### config.mk
export PLATFORM = asap7
export DESIGN_NAME = bcd_serial_adder_flat
export DESIGN_NICKNAME = d
export VERILOG_FILES = /design/src/rtl/bcd_pkg.sv /design/src/rtl/bcd_serial_adder_if.sv /design/src/rtl/bcd_digit_add.sv /design/src/rtl/bcd_serial_adder.sv /design/src/flat_wrapper.sv
export SDC_FILE = /design/constraint.sdc
export NUM_CORES = 1
export LEC_CHECK = 0
export ABC_AREA = 1
export BUFFER_PORTS_ARGS = -buffer_cell BUFx2_ASAP7_75t_R
export CAP_MARGIN = 15
export CORE_ASPECT_RATIO = 0.6
export CORE_MARGIN = 3
export CORE_UTILIZATION = 51
export CORNER = TC
export DETAILED_ROUTE_END_ITERATION = 16
export GPL_TIMING_DRIVEN = 0
export PLACE_DENSITY = 0.84
export RECOVER_POWER = 50
export SLEW_MARGIN = 20
export SYNTH_ARGS = -nofsm -noshare
export SYNTH_HDL_FRONTEND = slang
export SYNTH_SLANG_ARGS = --single-unit
### constraint.sdc
# times in ps, capacitances in fF
create_clock -name clk -period 605 [get_ports clk]
set_input_delay 30.25 -clock clk [delete_from_list [all_inputs] [get_ports clk]]
set_output_delay 30.25 -clock clk [all_outputs]
set_load 0.5 [all_outputs]
### src/rtl/bcd_pkg.sv
// rtl/bcd_pkg.sv - shared BCD constants and serial adder state type
package bcd_pkg;

  localparam logic [3:0] BCD_MAX = 4'd9;
  localparam logic [3:0] BCD_ADJ = 4'd6;

  typedef enum logic [1:0] {
    IDLE = 2'd0,
    RUN  = 2'd1,
    DONE = 2'd2
  } bcd_state_e;

endpackage

### src/rtl/bcd_serial_adder_if.sv
// rtl/bcd_serial_adder_if.sv - operand/result handshake bundle for the serial BCD adder
interface bcd_serial_adder_if #(
  parameter int DIGITS = 4
);

  logic                  start;
  logic [4*DIGITS-1:0]   a;
  logic [4*DIGITS-1:0]   b;
  logic                  cin;
  logic                  busy;
  logic                  done;
  logic [4*DIGITS-1:0]   sum;
  logic                  cout;
  logic                  invalid;

  modport master (
    output start, a, b, cin,
    input  busy, done, sum, cout, invalid
  );

  modport slave (
    input  start, a, b, cin,
    output busy, done, sum, cout, invalid
  );

endinterface

### src/rtl/bcd_digit_add.sv
// rtl/bcd_digit_add.sv - one decimal digit add with carry in/out
module bcd_digit_add
  import bcd_pkg::*;
(
  input  logic [3:0] da,
  input  logic [3:0] db,
  input  logic       ci,
  output logic [3:0] s,
  output logic       co
);

  logic [4:0] t;
  logic [4:0] t_adj;

  // Invalid digits go through the same correction; the low nibble wraps on purpose.
  always_comb begin
    t     = {1'b0, da} + {1'b0, db} + {4'b0, ci};
    t_adj = t + {1'b0, BCD_ADJ};
    if (t > {1'b0, BCD_MAX}) begin
      s  = t_adj[3:0];
      co = 1'b1;
    end else begin
      s  = t[3:0];
      co = 1'b0;
    end
  end

endmodule

### src/rtl/bcd_serial_adder.sv
// rtl/bcd_serial_adder.sv - multi-digit packed BCD adder, one digit per clock, LSD first
module bcd_serial_adder
  import bcd_pkg::*;
#(
  parameter int DIGITS = 4
) (
  input  logic              clk,
  input  logic              rst_n,
  bcd_serial_adder_if.slave bus
);

  localparam int W  = 4 * DIGITS;
  localparam int IW = $clog2(DIGITS + 1);

  bcd_state_e     state_q, state_d;
  logic [IW-1:0]  idx_q, idx_d;
  logic [W-1:0]   a_q, a_d;
  logic [W-1:0]   b_q, b_d;
  logic           carry_q, carry_d;
  logic [W-1:0]   sum_q, sum_d;
  logic           cout_q, cout_d;
  logic           invalid_q, invalid_d;
  logic           busy_q, busy_d;
  logic           done_q, done_d;

  logic [3:0]     da, db, ds;
  logic           dco;
  logic           in_invalid;

  bcd_digit_add u_digit (
    .da (da),
    .db (db),
    .ci (carry_q),
    .s  (ds),
    .co (dco)
  );

  always_comb begin
    da = 4'd0;
    db = 4'd0;
    for (int i = 0; i < DIGITS; i++) begin
      if (idx_q == IW'(i)) begin
        da = a_q[4*i +: 4];
        db = b_q[4*i +: 4];
      end
    end
  end

  always_comb begin
    in_invalid = 1'b0;
    for (int i = 0; i < DIGITS; i++) begin
      if (bus.a[4*i +: 4] > BCD_MAX || bus.b[4*i +: 4] > BCD_MAX) begin
        in_invalid = 1'b1;
      end
    end
  end

  // idx runs 0..DIGITS; the idx==DIGITS cycle publishes cout and raises done.
  always_comb begin
    state_d   = state_q;
    idx_d     = idx_q;
    a_d       = a_q;
    b_d       = b_q;
    carry_d   = carry_q;
    sum_d     = sum_q;
    cout_d    = cout_q;
    invalid_d = invalid_q;
    busy_d    = busy_q;
    done_d    = 1'b0;
    case (state_q)
      IDLE: begin
        if (bus.start) begin
          state_d   = RUN;
          idx_d     = '0;
          a_d       = bus.a;
          b_d       = bus.b;
          carry_d   = bus.cin;
          sum_d     = '0;
          cout_d    = 1'b0;
          invalid_d = in_invalid;
          busy_d    = 1'b1;
        end
      end
      RUN: begin
        if (idx_q == IW'(DIGITS)) begin
          state_d = DONE;
          cout_d  = carry_q;
          done_d  = 1'b1;
        end else begin
          for (int i = 0; i < DIGITS; i++) begin
            if (idx_q == IW'(i)) begin
              sum_d[4*i +: 4] = ds;
            end
          end
          carry_d = dco;
          idx_d   = idx_q + IW'(1);
        end
      end
      DONE: begin
        state_d = IDLE;
        busy_d  = 1'b0;
      end
      default: begin
        state_d = IDLE;
        busy_d  = 1'b0;
      end
    endcase
  end

  always_ff @(posedge clk or negedge rst_n) begin
    if (!rst_n) begin
      state_q   <= IDLE;
      idx_q     <= '0;
      a_q       <= '0;
      b_q       <= '0;
      carry_q   <= 1'b0;
      sum_q     <= '0;
      cout_q    <= 1'b0;
      invalid_q <= 1'b0;
      busy_q    <= 1'b0;
      done_q    <= 1'b0;
    end else begin
      state_q   <= state_d;
      idx_q     <= idx_d;
      a_q       <= a_d;
      b_q       <= b_d;
      carry_q   <= carry_d;
      sum_q     <= sum_d;
      cout_q    <= cout_d;
      invalid_q <= invalid_d;
      busy_q    <= busy_d;
      done_q    <= done_d;
    end
  end

  assign bus.busy    = busy_q;
  assign bus.done    = done_q;
  assign bus.sum     = sum_q;
  assign bus.cout    = cout_q;
  assign bus.invalid = invalid_q;

endmodule
### src/flat_wrapper.sv
// flat-port wrapper written by rule: the top's interface ports become plain ports
module bcd_serial_adder_flat import bcd_pkg::*;
#(
  parameter int DIGITS = 4
)
  (clk, rst_n, bus_start, bus_a, bus_b, bus_cin, bus_busy, bus_done, bus_sum, bus_cout, bus_invalid);
  bcd_serial_adder_if #(.DIGITS(DIGITS)) bus_i ();
  input  logic clk;
  input  logic rst_n;
  input wire logic [$bits(bus_i.start)-1:0] bus_start;
  input wire logic [$bits(bus_i.a)-1:0] bus_a;
  input wire logic [$bits(bus_i.b)-1:0] bus_b;
  input wire logic [$bits(bus_i.cin)-1:0] bus_cin;
  output wire logic [$bits(bus_i.busy)-1:0] bus_busy;
  output wire logic [$bits(bus_i.done)-1:0] bus_done;
  output wire logic [$bits(bus_i.sum)-1:0] bus_sum;
  output wire logic [$bits(bus_i.cout)-1:0] bus_cout;
  output wire logic [$bits(bus_i.invalid)-1:0] bus_invalid;
  assign bus_i.start = bus_start;
  assign bus_i.a = bus_a;
  assign bus_i.b = bus_b;
  assign bus_i.cin = bus_cin;
  assign bus_busy = bus_i.busy;
  assign bus_done = bus_i.done;
  assign bus_sum = bus_i.sum;
  assign bus_cout = bus_i.cout;
  assign bus_invalid = bus_i.invalid;
  bcd_serial_adder #(.DIGITS(DIGITS)) u_core (.clk(clk), .rst_n(rst_n), .bus(bus_i));
endmodule
==> summary.txt <==
Cells and area
  • Layout cell share with drive strength beyond 1: 0.313
  • Final #Nets: 534
  • Area grow syn2layout: 25.6%
  • ANT cells: 0

Detailed routing
  • DR vias/cell: 6.39
  • DRC Markers: 0
  • Iter 0 DRT Violations: 106
  • Routed via count: 3532
  • WL/cell: 1.95 µm
  • Post-Route WL: 1080 µm
  • M2 Routed Length: 384 µm
  • M4 routed WL: around 170 µm
  • Post-route ant nets: 0
  • Pre-antenna DRT Iters: 4
  • M3 WL: 481 µm

Worst setup path
  • WP buf/inv: 4
  • CP max stage cell: FAx1
  • Max incr delay on CP: 102 ps
  • Crit Path Class: flop to flop
  • WP data arrival: between 600 and 700 ps
  • CP startpoint kind: flop
  • Most used cell, CP: INVx1
  • Worst Path Required: 648 ps
  • Ordered cell list for the critical path: BUFx12f -> NAND2x2 -> NOR2x2 -> INVx1 -> OA22x2 -> OA21x2 -> OAI21x1 -> FAx1 -> INVx1 -> FAx1 -> INVx1 -> AOI211x1 -> NOR2x1 -> NAND2x2 -> AOI21x1
  • Crit. End Element: flop
  • Maximum fanout along the worst path: 10
  • Crit-path leading delay family: buffers and inverters

STA
  • Period utilisation layout: 0.953
  • Clk_skew: roughly 4 ps
  • Final hold viol count: 0
  • FMAX: ~1.7 GHz
  • Least-Margin Pin Slew: 294 ps
  • Unrepaired setup endpoints after global routing: no
  • Hold Slack: 4.62 ps
  • Max-slew violation count: 0
  • Final Setup Violations: 0
  • Setup TNS: 0 ps
  • Slew HR: 0.0813
  • Post-layout min period: 576 ps

Global routing
  • Largest net degree at the start of global routing: 59
  • Number of global-route vias before repair: 3312
  • Total global routing overflow: 0
  • Global-route wire length before repair: 1720 µm
  • Global-route usage over all layers: 0.0540

Placed design
  • DP Wirelength: 862 µm
  • PortBufs: 55
  • GP Congestion: 0.583

Logic synthesis
  • Sequential share of the synthesized area: 0.452
  • Post-synth top cells: DFFASRHQNx1, NOR2x1, INVx1
  • Most common cell in the netlist: DFFASRHQNx1
  • Ys Warns: 1
  • Synth top area share: 0.452
  • Flops & latches, synth: 58
  • Avg Inst Size Synth: between 0.1 and 0.15 µm²
  • Async set or reset register ratio after synthesis: 1.00
  • Top post-synthesis cells by area: DFFASRHQNx1, NOR2x1, AO21x1
  • Synthesized area: ~50 µm²
  • Netlist cell types: 37
  • Top FF cell, synth: DFFASRHQNx1
  • Cell count after synthesis: 340
  • Yosys top cell by area: DFFASRHQNx1

Floorplan
  • Starting Density: 0.530
  • Die Width: 18.6 µm
  • Core area: 91.7 µm²
  • FP Rows: 27
  • Die area: 252 µm²
  • Vert. Die Dim: about 14 µm
  • Top Ports: 56

Clock tree
  • H-Tree Depth: 3
  • Clk buf depth: 2
  • CTS tree: done
  • Clk sinks: 58
  • Clock transition at path regs: 20 ps
  • CTS Buf Count: 9
  • Worst-Skew Late Latency: a little over 60 ps
  • Root buffer cell: BUFx4

Run
  • MaxCap Viol Count: 0

Hold path
  • Worst hold path class: input pin to flop

Outcome
  • Status: complete, no violations
flip-flops by register name (all words and copies together) (netlist names):
signal	count
u_core.a_q	16
u_core.bus.busy	1
u_core.state_q	2
u_core.bus.cout	1
u_core.bus.invalid	1
u_core.carry_q	1
u_core.b_q	16
u_core.bus.sum	16
u_core.idx_q	3
u_core.bus.done	1
layout make-up:
| class | count | area, µm² |
|---|---|---|
| buffer | 17 | 1.88 |
| clock buffer | 15 | 2.03 |
| fill | 434 | 30.6 |
| inverter | 52 | 2.33 |
| multi-input combinational | 212 | 22.4 |
| sequential | 58 | 22.0 |
| tap | 54 | 1.57 |
| tie | 58 | 2.54 |
| timing repair buffer | 87 | 6.36 |
cell families (layout without fill, tap and decap cells):
logic type / after synthesis / count (layout) / synth area share
AOI/OAI and AO/OA: 101 / 101 / 0.220
other: 1 / 58 / 0.000899
buffers and inverters: 69 / 171 / 0.0866
adders and majority gates: 3 / 3 / 0.0126
DFF: 58 / 58 / 0.452
and+or+nand+nor: 108 / 108 / 0.228
metrics by stage:
stage                     worst slack [ps]  instances  cell area [µm²]  utilization
final                                 28.6        553             61.1        0.666
after global routing                  8.04        553             61.1        0.666
after CTS                             30.8        552             61.0        0.665
after detailed placement             -17.4        506             56.7        0.619
after global placement               -5.23        506             56.7        0.619
after floorplan                       41.3        397             51.1            -
placed cells by master, fill, tap and decap left out, types with 3 or more instances in the layout:
cell and n:
AO21x1 40, OA21x2 12, AND4x1 3, NAND2x2 7, OR3x1 3, OAI21x1 21
NOR2x1 57, NOR3x1 6, NOR2x2 9, AND3x1 3, TIEHIx1 58, DFFASRHQNx1 58
BUFx4 9, BUFx2 95, BUFx3 4, FAx1 3, INVx1 49, AOI21x1 16
NAND2x1 13, BUFx8 5
path summary, 6_finish.rpt:
kind / start / cells after the start / endpoint / slack (ps)
min reg2reg: u_core.bus.invalid / 1 / u_core.bus.invalid / 59
max: u_core.idx_q[0] / 15 / u_core.bus.sum[6] / 29
max reg2reg: u_core.idx_q[0] / 15 / u_core.bus.sum[6] / 29
min: bus_a[0] / 3 / u_core.a_q[0] / 5
max in group asynchronous: rst_n / 2 / u_core.idx_q[2] / 509
min in group asynchronous: rst_n / 2 / u_core.a_q[12] / 19
per-layer routing:
metal,share of wire,global-route usage,vias up
M2,0.36,0.119,1915
M1,-,-,1340
M3,0.45,0.0961,231
M5,0.044,0.0158,0
M4,0.15,0.0348,46
M6,0,0,0
M7,0,0,-
worst min-delay path, cell delays in order:
cell	delay [ps]
BUFx2	15
BUFx2	17
AO21x1	19
what timing repair did:
action,4_1_cts,5_1_grt
endpoints found under the setup margin,8,0
setup buffers,1,0
resized for setup,0,0
hold buffers,30,1
hold endpoints to repair,31,10
Power is not shown: default switching activity piles up to over one toggle a cycle in this logic, so the estimate is an artifact.
